File: config.mk
export PLATFORM = ihp-sg13g2
export DESIGN_NAME = ft600_tx_arbiter
export DESIGN_NICKNAME = d
export VERILOG_FILES = /design/src/rtl/ft600_tx_arbiter.sv
export SDC_FILE = /design/constraint.sdc
export NUM_CORES = 1
export LEC_CHECK = 0
export BUFFER_PORTS_ARGS = -buffer_cell sg13g2_buf_2
export CAP_MARGIN = 20
export CORE_ASPECT_RATIO = 0.9
export CORE_UTILIZATION = 46
export DETAILED_ROUTE_END_ITERATION = 6
export PLACE_DENSITY_LB_ADDON = 0.12
export SLEW_MARGIN = 20
export SYNTH_ARGS = -nofsm -noshare
export SYNTH_HDL_FRONTEND = slang
export SYNTH_SLANG_ARGS = --single-unit
File: constraint.sdc
create_clock -name clk -period 1.1 [get_ports clk]
set_clock_uncertainty 0.05 [all_clocks]
set_input_delay 0 -clock clk [delete_from_list [all_inputs] [get_ports clk]]
set_output_delay 0 -clock clk [all_outputs]
set_load 0.02 [all_outputs]
File: src/rtl/ft600_tx_arbiter.sv
// ft600_tx_arbiter: round-robin arbiter that shares the FT600 bridge TX write port among
// NUM_CH 16-bit stream requesters. Each grant emits one framed burst:
//   header  {4'hA, ch, 8'h00}
//   0..BURST_MAX payload words
//   trailer {type, ch, count}
// Trailer type 4'hE means the burst ended on req_last. 4'hC means the burst was cut at
// BURST_MAX and continues in a later burst. 4'hD means the burst was closed by the idle
// timeout.
//
// Ports:
//   clk, rst   clock and asynchronous active-high reset
//   req_*      per-channel valid/data/last inputs; req_ready is the per-channel accept
//   tx_en/tx_in/tx_full
//              write side of the bridge TX FIFO; tx_en is never high while tx_full is high
//   grant_ch   channel that is currently granted (valid while busy)
//   busy       FSM is outside IDLE
//
// tx_en, tx_in and req_ready are decoded combinationally from registered state and the
// current tx_full/req_* inputs. This lets a word move in the same cycle it is offered.
//
// Optional feature: define FT_ARB_TIMEOUT_EN to close a DATA phase after TIMEOUT
// consecutive cycles without a transfer.
module ft600_tx_arbiter #(
  parameter int unsigned NUM_CH    = 4,
  parameter int unsigned BURST_MAX = 32,
  parameter int unsigned TIMEOUT   = 16
) (
  input  logic                   clk,
  input  logic                   rst,
  input  logic [NUM_CH-1:0]      req_valid,
  input  logic [16*NUM_CH-1:0]   req_data,
  input  logic [NUM_CH-1:0]      req_last,
  output logic [NUM_CH-1:0]      req_ready,
  output logic                   tx_en,
  output logic [15:0]            tx_in,
  input  logic                   tx_full,
  output logic [3:0]             grant_ch,
  output logic                   busy
);

  localparam int unsigned DW  = 16;
  localparam int unsigned CHW = 4;
  localparam int unsigned CW  = 8;

  localparam logic [3:0] MAGIC     = 4'hA;
  localparam logic [3:0] TYPE_LAST = 4'hE;
  localparam logic [3:0] TYPE_CUT  = 4'hC;
`ifdef FT_ARB_TIMEOUT_EN
  localparam logic [3:0] TYPE_TMO  = 4'hD;
`endif

  // Reject parameter values outside the supported ranges at elaboration time.
  if (NUM_CH < 1 || NUM_CH > 16 || BURST_MAX < 1 || BURST_MAX > 255 ||
      TIMEOUT < 1 || TIMEOUT > 255) begin : g_param_check
    $error("ft600_tx_arbiter: parameter out of range");
  end

  typedef enum logic [1:0] {IDLE, HEADER, DATA, TRAILER} state_t;

  state_t           state_q, state_d;
  logic [CHW-1:0]   grant_d;
  logic [CHW-1:0]   last_grant_q, last_grant_d;
  logic [3:0]       trl_type_q, trl_type_d;
  logic [CW-1:0]    count_q, count_d;
`ifdef FT_ARB_TIMEOUT_EN
  logic [CW-1:0]    idle_q, idle_d;
`endif

  logic             sel_valid;
  logic             sel_last;
  logic [DW-1:0]    sel_data;
  logic             hit_max;
  logic             found;
  logic [CHW-1:0]   pick;
  logic             xfer;

  assign busy = (state_q != IDLE);

  // Select the granted channel's request signals.
  always_comb begin
    sel_valid = 1'b0;
    sel_last  = 1'b0;
    sel_data  = '0;
    for (int i = 0; i < int'(NUM_CH); i++) begin
      if (grant_ch == CHW'(i)) begin
        sel_valid = req_valid[i];
        sel_last  = req_last[i];
        sel_data  = req_data[DW*i +: DW];
      end
    end
  end

  // Round-robin pick: search last_grant+1, +2, ... (mod NUM_CH) and take the first valid
  // channel found. The last granted channel is checked last, so it cannot win while
  // another channel is requesting.
  always_comb begin
    found = 1'b0;
    pick  = '0;
    for (int k = 1; k <= int'(NUM_CH); k++) begin
      for (int i = 0; i < int'(NUM_CH); i++) begin
        if (!found && req_valid[i] &&
            (i == ((int'(last_grant_q) + k) % int'(NUM_CH)))) begin
          found = 1'b1;
          pick  = CHW'(i);
        end
      end
    end
  end

  assign hit_max = ((9'(count_q) + 9'd1) == 9'(BURST_MAX));

  // Next-state and output decode.
  always_comb begin
    state_d      = state_q;
    grant_d      = grant_ch;
    count_d      = count_q;
    last_grant_d = last_grant_q;
    trl_type_d   = trl_type_q;
`ifdef FT_ARB_TIMEOUT_EN
    idle_d       = idle_q;
`endif
    tx_en        = 1'b0;
    tx_in        = '0;
    req_ready    = '0;
    xfer         = 1'b0;

    case (state_q)
      IDLE: begin
        if (found) begin
          grant_d = pick;
          count_d = '0;
          state_d = HEADER;
        end
      end

      HEADER: begin
        if (!tx_full) begin
          tx_en   = 1'b1;
          tx_in   = {MAGIC, grant_ch, 8'h00};
          state_d = DATA;
`ifdef FT_ARB_TIMEOUT_EN
          idle_d  = '0;
`endif
        end
      end

      DATA: begin
        for (int i = 0; i < int'(NUM_CH); i++) begin
          if (grant_ch == CHW'(i)) req_ready[i] = !tx_full;
        end
        xfer = sel_valid && !tx_full;
        if (xfer) begin
          tx_en   = 1'b1;
          tx_in   = sel_data;
          count_d = count_q + 8'd1;
`ifdef FT_ARB_TIMEOUT_EN
          idle_d  = '0;
`endif
          // If req_last arrives on the BURST_MAX word, the burst still counts as ended.
          if (sel_last || hit_max) begin
            state_d    = TRAILER;
            trl_type_d = sel_last ? TYPE_LAST : TYPE_CUT;
          end
        end
`ifdef FT_ARB_TIMEOUT_EN
        else begin
          idle_d = idle_q + 8'd1;
          if (idle_d == CW'(TIMEOUT)) begin
            state_d    = TRAILER;
            trl_type_d = TYPE_TMO;
          end
        end
`endif
      end

      TRAILER: begin
        if (!tx_full) begin
          tx_en        = 1'b1;
          tx_in        = {trl_type_q, grant_ch, count_q};
          last_grant_d = grant_ch;
          state_d      = IDLE;
        end
      end

      default: state_d = IDLE;
    endcase
  end

  // State registers. Reset aborts any burst that is in progress without sending a trailer.
  always_ff @(posedge clk or posedge rst) begin
    if (rst) begin
      state_q      <= IDLE;
      grant_ch     <= '0;
      last_grant_q <= CHW'(NUM_CH - 1);
      count_q      <= '0;
      trl_type_q   <= TYPE_LAST;
`ifdef FT_ARB_TIMEOUT_EN
      idle_q       <= '0;
`endif
    end else begin
      state_q      <= state_d;
      grant_ch     <= grant_d;
      last_grant_q <= last_grant_d;
      count_q      <= count_d;
      trl_type_q   <= trl_type_d;
`ifdef FT_ARB_TIMEOUT_EN
      idle_q       <= idle_d;
`endif
    end
  end

endmodule

# Yosys cells after proc, flatten, opt, wreduce, memory -nomap -nowiden
# Cells that the tools add are included.
word_totals:
  input_bits: 75
  register_bits: 20
  elab_cells: 172
op_classes:
  n_eq_ne: 24
  bitwise: 5
  muxes: 65
  add_sub_neg: 6
  n_reduce_logical: 67
op_table:
  columns: ["cell", "n"]
  rows:
  - ["$logic_not A32 Y1", 4]
  - ["$mux W16", 7]
  - ["$mux W4", 15]
  - ["$pmux W16 S3", 1]
  - ["$logic_and A1 B1 Y1", 32]
  - ["$mux W1", 31]
  - ["$eq A3 B3 Y1 const A", 8]
  - ["$logic_not A1 Y1", 16]
  - ["$mux W8", 2]
  - ["$pmux W8 S2", 1]
  - ["$eq A2 B3 Y1 const A", 4]
  - ["$mux W2", 6]
  - ["$ne A2 B2 Y1 const B", 5]
  - ["$reduce_or A2 Y1", 5]
  - ["$add A8 B1 Y9 const B", 1]
  - ["$eq A9 B6 Y1 const B", 1]
  - ["$add A8 B1 Y8 const B", 1]
  - ["$eq A4 B2 Y1 const B", 2]
  - ["$pmux W2 S4", 1]
  - ["$reduce_and A3 Y1", 2]
  - ["$reduce_and A5 Y1", 1]
  - ["$add A2 B1 Y2 const B", 2]
  - ["$add A2 B2 Y2 const B", 2]
  - ["$and A1 B1 Y1 const A", 4]
  - ["10 further kinds", 13]

# Depth between registers and ports, before layout
# Gate-level depths: netlist of run 1.
logic_depth:
  ltp_word: 68
  depth_mapped: 7
  ltp_nobuf: 4

# Worst setup path before layout of run 1
# No wires, ideal clock.
synth_path:
  path_kind: "register to register"
  from: "reg grant_ch[1]"
  to: "reg state_q[0]"
  t_arrival_ns: 0.932
  slack_ns: -0.009
  period_less_slack_ns: 1.109
  stages_incl_launch_ff: 8
  path_cell_list: "dfrbpq_1 > buf_8 > mux4_1 > and3_2 > buf_8 > buf_16 > o21ai_1 > nand3b_1"
synth_via:
  elab_chain_len: 8
  word_cells_on_any_way: 17
  classes_between: "5 x eq/ne; 8 x mux; 4 x reduce/logical"
synth_rtl:
  columns: ["element", "line_no", "rtl"]
  rows:
  - ["start, declared", "37", "output logic [3:0] grant_ch,"]
  - ["start signal, assigned", "202", "grant_ch <= grant_d;"]
  - ["$logic_not A4 Y1", "85", "if (grant_ch == CHW'(i)) begin"]
  - ["$mux W1 (4 in a row)", "85", null]
  - ["$logic_or A1 B1 Y1 or $logic_and A1 B1 Y1 (tied branches)", "160, 151", null]
  - ["$ne A2 B2 Y1 (no line)", null, null]
  - ["$reduce_and A5 Y1 (no line) (*)", null, null]
  - ["end signal, assigned", "201", "state_q <= state_d;"]
  - ["end, declared", "60", "state_t state_q, state_d;"]
# Every way passes the cells marked *; elsewhere a longest branch is shown, timed or not.
# A chain may end at the register's enable or synchronous reset.

# Worst setup path after layout of run 1
layout_path:
  from: "reg grant_ch[1]"
  to: "reg count_q[4]"
layout_via:
  elab_chain_len: 8
  word_cells_on_any_way: 11
  classes_between: "4 x eq/ne; 4 x mux; 3 x reduce/logical"
layout_rtl:
  columns: ["element", "line_no", "rtl"]
  rows:
  - ["$logic_not A4 Y1", "85", null]
  - ["$mux W1 (3 in a row)", "85", null]
  - ["$mux W1 (*)", "85", null]
  - ["$logic_and A1 B1 Y1 (*)", "151", "xfer = sel_valid && !tx_full;"]
  - ["$ne A2 B2 Y1 (no line) (*)", null, null]
  - ["$reduce_and A3 Y1 (no line) (*)", null, null]
  - ["end signal, assigned", "204", "count_q <= count_d;"]
  - ["end, declared", "64", "logic [CW-1:0] count_q, count_d;"]
# Marks and branches as above.

==> flow_results.org, run 1 <==
** Outcome
- Outcome :: finished with violations
- Failing checks :: setup timing

** Global routing
- Wire length of the first global-routing pass :: ~12000 microns
- The number of antenna violations at the first check in global routing came to 0.
- GRT Resource Usage Total :: 0.0859
- Entering global routing, the biggest net connects 9 pins.
- Via count of the first global-routing pass :: 1788
- Global routing finished with a remaining overflow of 0.

** Worst setup path
- Data arrives at the worst endpoint at ~1200 ps.
- Data on the critical path is required at its endpoint by around 1100 ps.
- Traced cell by cell, the critical path runs through mux4_1 > and3_2 > buf_1 > buf_8 > or2_2 > o21ai_1.
- Slowest Stage Delay on Critical Path :: roughly 220 ps
- Critical Path Sink Type :: flip-flop
- Kind of critical path :: reg2reg
- STA classifies the critical path startpoint as a flip-flop.
- Worst R2R Path Depth :: 6
- In this run the worst path has a maximum fanout of 8.
- Critical Path Slowest Stage Cell :: mux4_1

** CTS
- The number of clock buffers added by TritonCTS is 5.
- Hold-fix buffer count after cts :: 0
- Clock tree synthesis found a total of 15 sinks.
- Clock-pin slew was measured on the worst setup and hold paths at ~40 ps.
- Deepest clock path buffer count :: 2
- Clock latency on the worst-skew pair :: 180 ps
- H-tree depth :: 2
- The cell sitting at the root of the clock tree is a buf_4.
- TritonCTS built the clock tree.

** Timing
- Final Hold Slack :: 52.5 ps
- The number of max-slew violations in the final report is 0.
- In this run the tightest slew margin relative to its limit is 0.905.
- Setup repair after global routing could not meet its margin everywhere.
- TNS Setup :: -1160 ps
- Final period util :: 1.07
- Derived from the worst setup path, the maximum achievable clock frequency is about 850 MHz.
- Final Hold Violating Endpoints :: 0
- Final setup margin :: -74.7 ps
- Pins over their fanout limit :: 0
- Setup violations, final :: 24
- At the pin with the least slew margin, the transition time is about 240 ps.
- The worst path in the final design needs a cycle of around 1200 ps, including I/O delays and setup.

** Floorplan
- Number of well-tap cells placed :: 0
- Initial cell density of the core :: 0.493
- The core region is ~0.0054 sq mm.
- Site row count :: 18
- Count of boundary I/O pins :: 101
- The die covers ~0.012 sq mm.
- The die is 107 microns tall.
- Die outline width :: approximately 120 microns

** Logic synthesis
- After synthesis, the netlist uses 29 different library cells.
- Area of the mapped netlist :: around 0.0027 sq mm
- Number of synthesized register bits :: 15
- Main flop type after synthesis :: dfrbpq_1
- The share of the Yosys chip area taken by registers is 0.275.
- Synthesis handed over a netlist of between 150 and 200 instances.
- Yosys attributes the largest share of cell area to dfrbpq_1 27%, mux4_1 26%, a22oi_1 6.5%.
- The largest total area in the synthesized netlist belongs to dfrbpq_1.
- Most frequently used cell type in the post-synthesis netlist :: inv_1
- By count the netlist is led by 24 x inv_1, 18 x mux4_1, 16 x a22oi_1, 15 x dfrbpq_1, 13 x o21ai_1.
- Area share of the largest cell type after synthesis :: 0.275
- Synthesized area divided by synthesized cell count :: 16.3 sq um
- Yosys warning total :: 1

** Power
- Post-layout power :: about 3.8 mW
- Static leakage :: around 120 nW
- VDD IR-drop max :: 6.97 mV
- In this run the power density over the cells is 941 mW/mm^2.

** Cells and area
- Footprint of the multi-input gates :: ~0.0016 sq mm
- Of the cells placed in the final design, the portion with a size suffix greater than 1 is 0.445.
- Final instance count without filler cells :: 292
- 0 antenna diodes ended up in the layout.
- The net count of the finished layout is between 300 and 400.
- Once layout is done, the placed cells without fillers occupy between 0.004 and 0.005 sq mm.
- Sequential cell area :: 738 sq um
- Filler cell count :: between 200 and 300
- Final Core Density :: 0.742
- Layout-stage area growth over the synthesis result :: 50.5%

** Route
- In this run the remaining antenna-violating nets after routing total 0.
- In the routed design, unresolved DRC markers number 0.
- Post-DR vias/cell :: between 5 and 6
- Routed via count :: 1658
- For this run, the detailed router's first-pass iteration total came to 4.
- The first routing iteration left a little over 70 violations.
- Total routed wirelength :: between 7000 and 8000 microns
- Average wire length per cell after detail routing :: around 26 microns

** Placement
- During placement, the flow inserted port buffers numbering just under 100.
- Cell area reported after detailed placement :: approximately 0.0036 sq mm
- HPWL after DPL :: 6340 microns
- # placed instances :: about 280
- Worst Setup Slack post-DPL :: around 72 ps
- At the end of routability-driven placement, the weighted congestion stood at 0.609.

** Flow run
- Maximum Capacitance Violations :: 0

** Worst hold path
- Type of the worst min-delay path :: in2reg
- Worst hold path stage count :: 3
timing repair:
item / in CTS / in global routing
resized for setup: 25 / 8
pin swaps: 5 / 6
setup endpoints to repair: 19 / 30
setup buffers: 5 / 1
sequential cells by signal (all words and copies together), names as in the netlist:
name          count
grant_ch          2
state_q           2
count_q           8
trl_type_q        1
last_grant_q      2
final cells by class:
type / count / area share
Timing Repair Buffer: 132 / 0.359
Multi-Input combinational cell: 111 / 0.398
Sequential cell: 15 / 0.183
Clock inverter: 1 / 0.00135
Clock buffer: 7 / 0.0216
Tie cell: 2 / 0.00361
Inverter: 24 / 0.0329
cells by family (layout without fill, tap and decap cells):
family / after synthesis / count (layout) / synth area share
simple gates: 49 / 49 / 0.166
compound gates: 42 / 42 / 0.160
buf+inv: 37 / 164 / 0.128
mux: 19 / 19 / 0.263
flops: 15 / 15 / 0.275
other cells: 1 / 2 / 0.00271
xor+xnor: 1 / 1 / 0.00543
report_power, final:
part / switching [mW] / internal (mW)
Combinational: 0.964 / 1.37
Clock: 0.135 / 0.190
Sequential: 0.123 / 0.999
Total: 1.22 / 2.56
worst paths after layout:
check | slack (ps) | startpoint | endpoint
max reg2reg | -70 | grant_ch[1] | count_q[4]
min reg2reg | 240 | trl_type_q[1] | trl_type_q[1]
max in group asynchronous | 630 | rst | count_q[3]
min in group asynchronous | 160 | rst | grant_ch[0]
min | 50 | tx_full | state_q[0]
max | -70 | grant_ch[1] | count_q[4]
per-layer routing:
metal / up-vias / track usage / routed length, microns
Metal1: 886 / - / -
Metal2: 747 / 0.200 / 3600
Metal3: 25 / 0.150 / 3960
Metal4: 0 / 0.000814 / 83
Metal5: - / 0 / 0
layout by cell type (no fill, tap or decap):
cell type,count
buf_2,99
inv_1,24
mux4_1,18
buf_1,17
a22oi_1,16
buf_8,16
o21ai_1,13
dfrbpq_1,13
nor2_1,12
a21oi_1,8
nor4_1,7
and2_1,7
buf_4,6
or2_1,5
nand2_1,4
nand3_1,3
nand4_1,3
nor2b_2,2
a21o_1,2
a221oi_1,2
tielo,2
dfrbpq_2,2
and3_2,1
or2_2,1
a21oi_2,1
xor2_1,1
nand2b_1,1
nand3b_1,1
inv_2,1
nor2b_1,1
nor3_1,1
mux2_1,1
buf_16,1
critical path: cells and delay by family (launching register included):
kind | cells | cell delay (ps)
buffers and inverters | 2 | 170
AO/OA/AOI/OAI | 1 | 100
AND/OR/NAND/NOR | 2 | 300
flip-flops | 1 | 200
multiplexers | 1 | 220
(Power assumes the default switching activity.)
==> inputs of run 2 (changes only) <==
--- a/config.mk
+++ b/config.mk
@@ -11,7 +11,7 @@
 export CORE_UTILIZATION = 46
 export DETAILED_ROUTE_END_ITERATION = 6
 export PLACE_DENSITY_LB_ADDON = 0.12
-export SLEW_MARGIN = 20
+export REMOVE_ABC_BUFFERS = 1
 export SYNTH_ARGS = -nofsm -noshare
 export SYNTH_HDL_FRONTEND = slang
 export SYNTH_SLANG_ARGS = --single-unit
==> run 2 against run 1 <==
The run still ends with setup timing unresolved. Worst setup slack better by 28 ps. Clock power down 8.0%. Sequential power about the same. Clock-buffer cell count down 2. Highest routed layer is now Metal5.
==> flow_results.org, run 2 (synthesis gave the netlist of run 1 again) <==
** Route
- The number of DRC markers after the initial detailed-route iteration was 72 (+1.4%).
- Total routed wirelength :: 7670 microns (+0.41%)
- The total number of vias came to 1637 (-1.3%).
- The wire length per cell after detailed routing is 26.6 microns (+1.8%).
- The first-pass iteration count of the detailed router was 4 (unchanged).
- The number of nets with antenna violations after detailed routing was 0 (unchanged).
- Post-DR vias/cell :: 5.68 (+0.10%)
- DR DRC count :: 0 (unchanged)

** Worst setup path
- The endpoint arrival time on the critical path is 1100 ps (-70 ps).
- Kind of critical path :: reg2out
- Critical Path Sink Type :: output pin
- Critical Path Fanout Max :: 7 (-1)
- Required time of the critical path :: 1050 ps (-50 ps)
- The worst setup path is launched from a flip-flop.

** Cells and area
- count_q holds more flip-flops than any other register.
- The library cells used most frequently in the layout, excluding fill and tap cells, are 96 x buf_2, 23 x inv_1, 18 x mux4_1, 16 x a22oi_1, 16 x buf_8.
- Post-layout nets :: 364 (-0.55%)
- The total inserted antenna cells came to 0 (unchanged).
- Fraction of layout cells with a size suffix above 1 :: 0.455 (+0.00966)
- The library cell used most frequently in the layout, excluding fill and tap cells, is buf_2.
- The share of the core filled with cells in the final layout came to 0.741 (-0.00134).
- The flip-flop count of the largest register after layout was 8 (unchanged).
- From synthesis to final layout, the design area changed by 50.2%.

** Global routing
- The pin count of the biggest net entering global routing is 9 (unchanged).
- The global-route usage over all layers is 0.0867 (+0.000752).
- The number of antenna violations at the first check in global routing is 0 (unchanged).
- The number of global-route vias before repair was 1728 (-3.4%).
- Wire length of the first global-routing pass :: 11600 microns (-0.99%)
- The overall overflow remaining after global route came to 0 (unchanged).

** Power
- Post-layout power :: 3.74 mW (-1.3%)
- The switching part of the total power came to 0.325 (+0.00259).
- The part of the power in the clock network came to 0.080 (-0.006).
- Power density normalized to cell area :: 930 mW/mm^2 (-1.1%)
- The worst ir drop on vdd was 6.53 mV (-6.3%).
- Internal power component :: 2.52 mW (-1.7%)
- The sequential fraction of design power was 0.300 (+0.004).
- Static leakage :: 123 nW (+0.41%)
- Combinational share of power :: 0.621 (+0.003)
- Net switching power of the design :: 1.22 mW (-0.50%)

** Floorplan
- The die span in x is 115 microns (unchanged).
- Number of well-tap cells placed :: 0 (unchanged)
- The total number of placement rows was 18 (unchanged).
- The area of the placeable core came to 0.00542 sq mm (unchanged).
- The starting density of the core is 0.493 (unchanged).
- The vertical extent of the die was 107 microns (unchanged).
- The count of boundary I/O pins was 101 (unchanged).
- The total die area was 0.0124 sq mm (unchanged).

** Timing
- Pins over their fanout limit :: 0 (unchanged)
- Achievable Freq :: 872 MHz (+2.4%)
- The number of failing setup endpoints in the final timing report was 16 (-33%).
- Final setup margin :: -46.8 ps (+27.9 ps)
- Post-route minimum period :: 1150 ps (-27.9 ps)
- The number of hold-slack violations in the final timing report is 0 (unchanged).
- Slew at the pin closest to its max-slew limit :: 227 ps (-10.8 ps)
- The relative max-transition margin was 0.910 (+0.00431).
- Number of slew-limit violations in the final report :: 0 (unchanged)
- Final period util :: 1.04 (-0.0254)
- RSZ-0062 raised after global routing :: true

** CTS
- CTS tree :: done
- The maximum buffer depth of the clock tree was 2 (unchanged).
- Total clock buffers created by CTS :: 5 (unchanged)
- CTS root buffer :: buf_4
- The depth of the CTS H-tree was 2 (unchanged).
- The clock transition at the registers of the reported paths was 40 ps (about the same).
- The number of sinks driven by the clock tree is 15 (unchanged).
- Clock latency on the worst-skew pair :: 180 ps (about the same)

** Worst hold path
- The worst hold path belongs to the class in2reg.

** Flow run
- The number of maximum-capacitance violations was 0 (unchanged).

** Placement
- Last weighted congestion value of the routability-driven placer :: 0.607 (-0.33%)
- The total half-perimeter wirelength after legalization and detailed placement was 6300 microns (-0.67%).
- The count of input and output buffers is 98 (unchanged).

** Outcome
- Outcome :: finished with violations
- The checks that failed: setup timing.
## run 2: path summary, 6_finish.rpt
path,start,cells past startpoint,slack (ps),end
setup / recovery,grant_ch[1],7,-50,tx_in[8]
hold reg to reg,trl_type_q[1],2,250,trl_type_q[1]
min in group asynchronous,rst,2,160,grant_ch[0]
max in group asynchronous,rst,3,660,count_q[0]
setup reg to reg,grant_ch[1],5,10,count_q[3]
hold / removal,req_valid[0],4,60,grant_ch[1]
## run 2: per-stage QoR
stage	area, sq um	cells	setup TNS [ps]	setup WS (ps)	hold WS (ps)
5_1_grt	4020	288	-1840	-117	62.2
2_1_floorplan	2470	152	-10780	-532	12.1
6_report	4020	288	-583	-46.8	62.3
4_1_cts	3930	286	-671	-56.3	49.1
3_3_place_gp	3630	278	0	53.6	198
3_5_place_dp	3630	278	0	33.3	199
## run 2: metal layers
layer   part of all wire  GRT usage  wire (microns)
Metal5           0.00078          0               6
Metal2              0.48      0.208            3690
Metal3              0.51      0.148            3880
Metal4             0.012          0              94
## run 2: layout make-up
class / instances / area, sq um
Multi-Input combinational cell: 111 / 1610
Timing Repair Buffer: 130 / 1440
Fill cell: 255 / 1400
Sequential cell: 15 / 738
Inverter: 24 / 134
Clock buffer: 5 / 72.6
Tie cell: 2 / 14.5
Clock inverter: 1 / 5.44
## run 2: repair_timing
item                       in CTS  in global routing
pin swaps                       3                  1
gates cloned                    0                  0
setup endpoints to repair      19                 29
hold buffers                    0                  0
gates resized for setup        26                 12
setup buffers                   2                  2
## run 2: worst max-delay path: stages (launching register included)
cell	delay (ps)
dfrbpq_2	200
mux4_1	220
and3_2	110
buf_8	90
buf_16	70
a22oi_1	80
inv_1	40
buf_2	100
## run 2: power by group through the flow
stage	Clock, mW	Sequential, mW	Combinational [mW]
3_3_place_gp	0	1.12	2.00
2_1_floorplan	0	1.29	1.21
4_1_cts	0.302	1.11	2.25
5_1_grt	0.327	1.14	2.48
3_5_place_dp	0	1.12	2.02
6_report	0.299	1.12	2.32
==> inputs of run 3 (changes only) <==
--- a/config.mk
+++ b/config.mk
@@ -8,7 +8,7 @@
 export BUFFER_PORTS_ARGS = -buffer_cell sg13g2_buf_2
 export CAP_MARGIN = 20
 export CORE_ASPECT_RATIO = 0.9
-export CORE_UTILIZATION = 46
+export CORE_UTILIZATION = 42
 export DETAILED_ROUTE_END_ITERATION = 6
 export PLACE_DENSITY_LB_ADDON = 0.12
 export REMOVE_ABC_BUFFERS = 1
==> constraint.sdc (replaced) <==
create_clock -name clk -period 1 [get_ports clk]
set_clock_uncertainty 0.05 [all_clocks]
set_input_delay 0 -clock clk [delete_from_list [all_inputs] [get_ports clk]]
set_output_delay 0 -clock clk [all_outputs]
set_load 0.02 [all_outputs]
==> run 3 against run 2 <==
The flow still finishes with violations (setup timing). Critical path depth down 1. Die area is 6.5% higher. Sequential power is 11% higher. Worst setup slack got worse by 110 ps. Register-to-register slack got worse by 50 ps. Utilization down 4.7 points. Sequential share of layout area down 0.60 points. Clock-buffer cell count unchanged. Total power rose by 15%. Cell area grew 3.6%. First-iteration DRC count increased by 26%. Critical path type unchanged.
==> flow_results.org, run 3 (synthesis gave the netlist of run 1 again) <==
** Outcome
- The run finished, with violations left.
- The checks that failed: setup timing.

** Cells and area
- The ratio of cells with drive above 1 in the final layout came to 0.466 (+0.0116).
- The flip-flop count of the largest register after layout was 8 (unchanged).
- Post-layout nets :: 374 (+2.7%)
- Post-route standard cell area excluding fillers :: 0.00416 sq mm (+3.6%)
- The total inserted antenna cells is 0 (unchanged).
- Filler cell count :: 293 (+15%)
- Sequential cell area :: 740 sq um (+0.25%)
- The register with the most flip-flops in the final layout is count_q.
- Footprint of the multi-input gates :: 0.00167 sq mm (+3.5%)
- Top library cells by usage in the layout, fill and taps aside :: 95 x buf_2, 24 x buf_1, 23 x inv_1, 18 x mux4_1, 17 x buf_8
- Most common cell after layout, fill and taps aside :: buf_2
- Layout-stage area growth over the synthesis result :: 55.6%

** Floorplan
- The total number of placement rows came to 19 (+1).
- Initial cell density of the core :: 0.446 (-0.0475)
- The area of the placeable core came to 0.00600 sq mm (+11%).
- The number of tap cells inserted was 0 (unchanged).
- Die outline width :: 119 microns (+3.2%)
- The total die area came to 0.0132 sq mm (+6.5%).
- The vertical extent of the die came to 111 microns (+3.1%).
- Count of boundary I/O pins :: 101 (unchanged)

** Timing
- The relative max-transition margin is 0.899 (-0.0106).
- Final Hold Violating Endpoints :: 0 (unchanged)
- TNS Setup :: -2390 ps (-1800 ps)
- RSZ-0062 raised after global routing :: true
- Final setup margin :: -158 ps (-111 ps)
- The worst path in the final design needs a cycle of between 1000 and 1500 ps, including I/O delays and setup.
- Setup violations, final :: 26 (+10)
- Of the available clock period, the critical path in the final layout requires 1.16.
- Achievable Freq :: approximately 860 MHz
- The number of max-slew violations in the final report was 0 (unchanged).
- The slew at the pin closest to its max-slew limit was 253 ps (+26.7 ps).
- Pins over their fanout limit :: 0 (unchanged)
- The minimum hold slack came to 46.8 ps (-15.5 ps).

** Worst setup path
- The worst reg-to-reg path cell count came to 6 (+1).
- Critical Path Fanout Max :: 5 (-2)
- Kind of critical path :: reg2out
- Most prevalent standard cell on the critical path :: buf_8
- The endpoint required time on the critical path came to 950 ps (-100 ps).
- Walking the worst path, the cells encountered are mux4_1 > and3_2 > buf_8 > buf_8 > a21o_1 > buf_8.
- Startpoint type of the worst setup path :: flip-flop
- Depth of the critical timing path with buffers and inverters included :: 6 (-1)
- Arrival @ worst endpoint :: 1110 ps (about the same)
- The largest individual stage delay along the critical path comes from the cell dfrbpq_2.
- The critical path's largest stage delay came to 190 ps (-30 ps).
- Buffering stage count on the worst path with inverters included :: 3 (-1)
- Critical Path Sink Type :: output pin
- The cell family contributing the most delay on the critical path is buffers and inverters.

** Placement
- Last weighted congestion value of the routability-driven placer :: 0.606 (about the same)
- Port Buffer Count :: 98 (unchanged)
- Cell area reported after detailed placement :: 0.00369 sq mm (+1.7%)
- The total half-perimeter wirelength after legalization and detailed placement came to 6470 microns (+2.7%).

** Global routing
- The number of antenna violations at the first check in global routing is 0 (unchanged).
- The overall overflow remaining after global route came to 0 (unchanged).
- The number of global-route vias before repair was 1795 (+3.9%).
- The wire length of the first global-routing pass came to 11900 microns (+2.4%).
- The pin count of the biggest net entering global routing was 9 (unchanged).
- The global-route usage over all layers is 0.0816 (-0.00504).

** Route
- The number of DRC markers after the initial detailed-route iteration is 91 (+26%).
- Average wire length per cell after detail routing :: 27.3 microns (+2.4%)
- The total wire length after detailed routing is 8130 microns (+6.0%).
- Post-DR vias/cell :: 5.80 (+2.0%)
- The number of remaining DRC errors is 0 (unchanged).
- Detailed-routing iteration count for the pre-antenna-repair pass :: 4 (unchanged)
- DRT antenna net count :: 0 (unchanged)
- Routed via count :: 1728 (+5.6%)

** CTS
- Hold-fix buffer count after cts :: 0 (unchanged)
- The number of clock buffers inserted by TritonCTS came to 5 (unchanged).
- The tree is rooted in a buf_4.
- Deepest clock path buffer count :: 2 (unchanged)
- Clock latency on the worst-skew pair :: 180 ps (about the same)
- Clock transition at the registers of the reported paths :: 40 ps (about the same)
- TritonCTS built the clock tree.
- The number of sinks driven by the clock tree came to 15 (unchanged).
- H-tree depth :: 2 (unchanged)

** Worst hold path
- The tightest min-delay check is of the in2reg type.
- The cell count of the worst hold path is 3 (-1).

** Power
- Post-layout power :: 4.29 mW (+15%)
- Power density normalized to cell area :: 1030 mW/mm^2 (+11%)
- Static leakage :: 151 nW (+22%)
- VDD IR-drop max :: 7.27 mV (+11%)

** Flow run
- The number of maximum-capacitance violations was 0 (unchanged).
-- run 3: cell type report --
| type | count | share of cell area |
|---|---|---|
| multi-input cells | 111 | 0.401 |
| clock inverters | 1 | 0.00131 |
| tie cells | 2 | 0.00349 |
| inverters | 24 | 0.0323 |
| flip-flops and latches | 15 | 0.178 |
| repair buffers | 140 | 0.367 |
| clock buffers | 5 | 0.0174 |
-- run 3: through the flow --
stage | instances | setup slack (ps) | utilization
4_1_cts | 295 | -147 | 0.667
2_1_floorplan | 152 | -632 | -
3_3_place_gp | 283 | 2.36 | 0.615
6_report | 298 | -158 | 0.694
3_5_place_dp | 283 | -38.6 | 0.615
5_1_grt | 298 | -231 | 0.694
-- run 3: path summary, 6_finish.rpt --
kind                               start            end  slack [ps]
setup / recovery             grant_ch[1]      tx_in[14]        -160
hold / removal                   tx_full     state_q[0]          50
setup reg to reg             grant_ch[1]  trl_type_q[1]         -40
hold reg to reg            trl_type_q[1]  trl_type_q[1]         240
max in group asynchronous            rst     count_q[1]         600
min in group asynchronous            rst    grant_ch[0]         180
-- run 3: timing repair --
action / in CTS / in global routing
setup buffers: 6 / 3
endpoints found under the hold margin: 0 / 0
setup endpoints to repair: 29 / 33
pin swaps: 4 / 7
gates resized for setup: 25 / 21
-- run 3: power by group --
part	total, mW	switching (mW)	internal (mW)
logic	2.73	1.13	1.60
clock network	0.327	0.141	0.186
registers	1.24	0.136	1.10
total	4.29	1.40	2.89
-- run 3: per-layer routing --
layer   routed length (microns)  GRT usage
Metal2                     3670      0.172
Metal4                      208          0
Metal3                     4250      0.156
Metal5                        5          0
-- run 3: worst register-to-register path, stage by stage, from the launching register on --
cell,delay [ps]
dfrbpq_2,190
mux4_1,190
and3_2,180
buf_8,100
buf_1,90
a21oi_2,60
a21oi_1,60
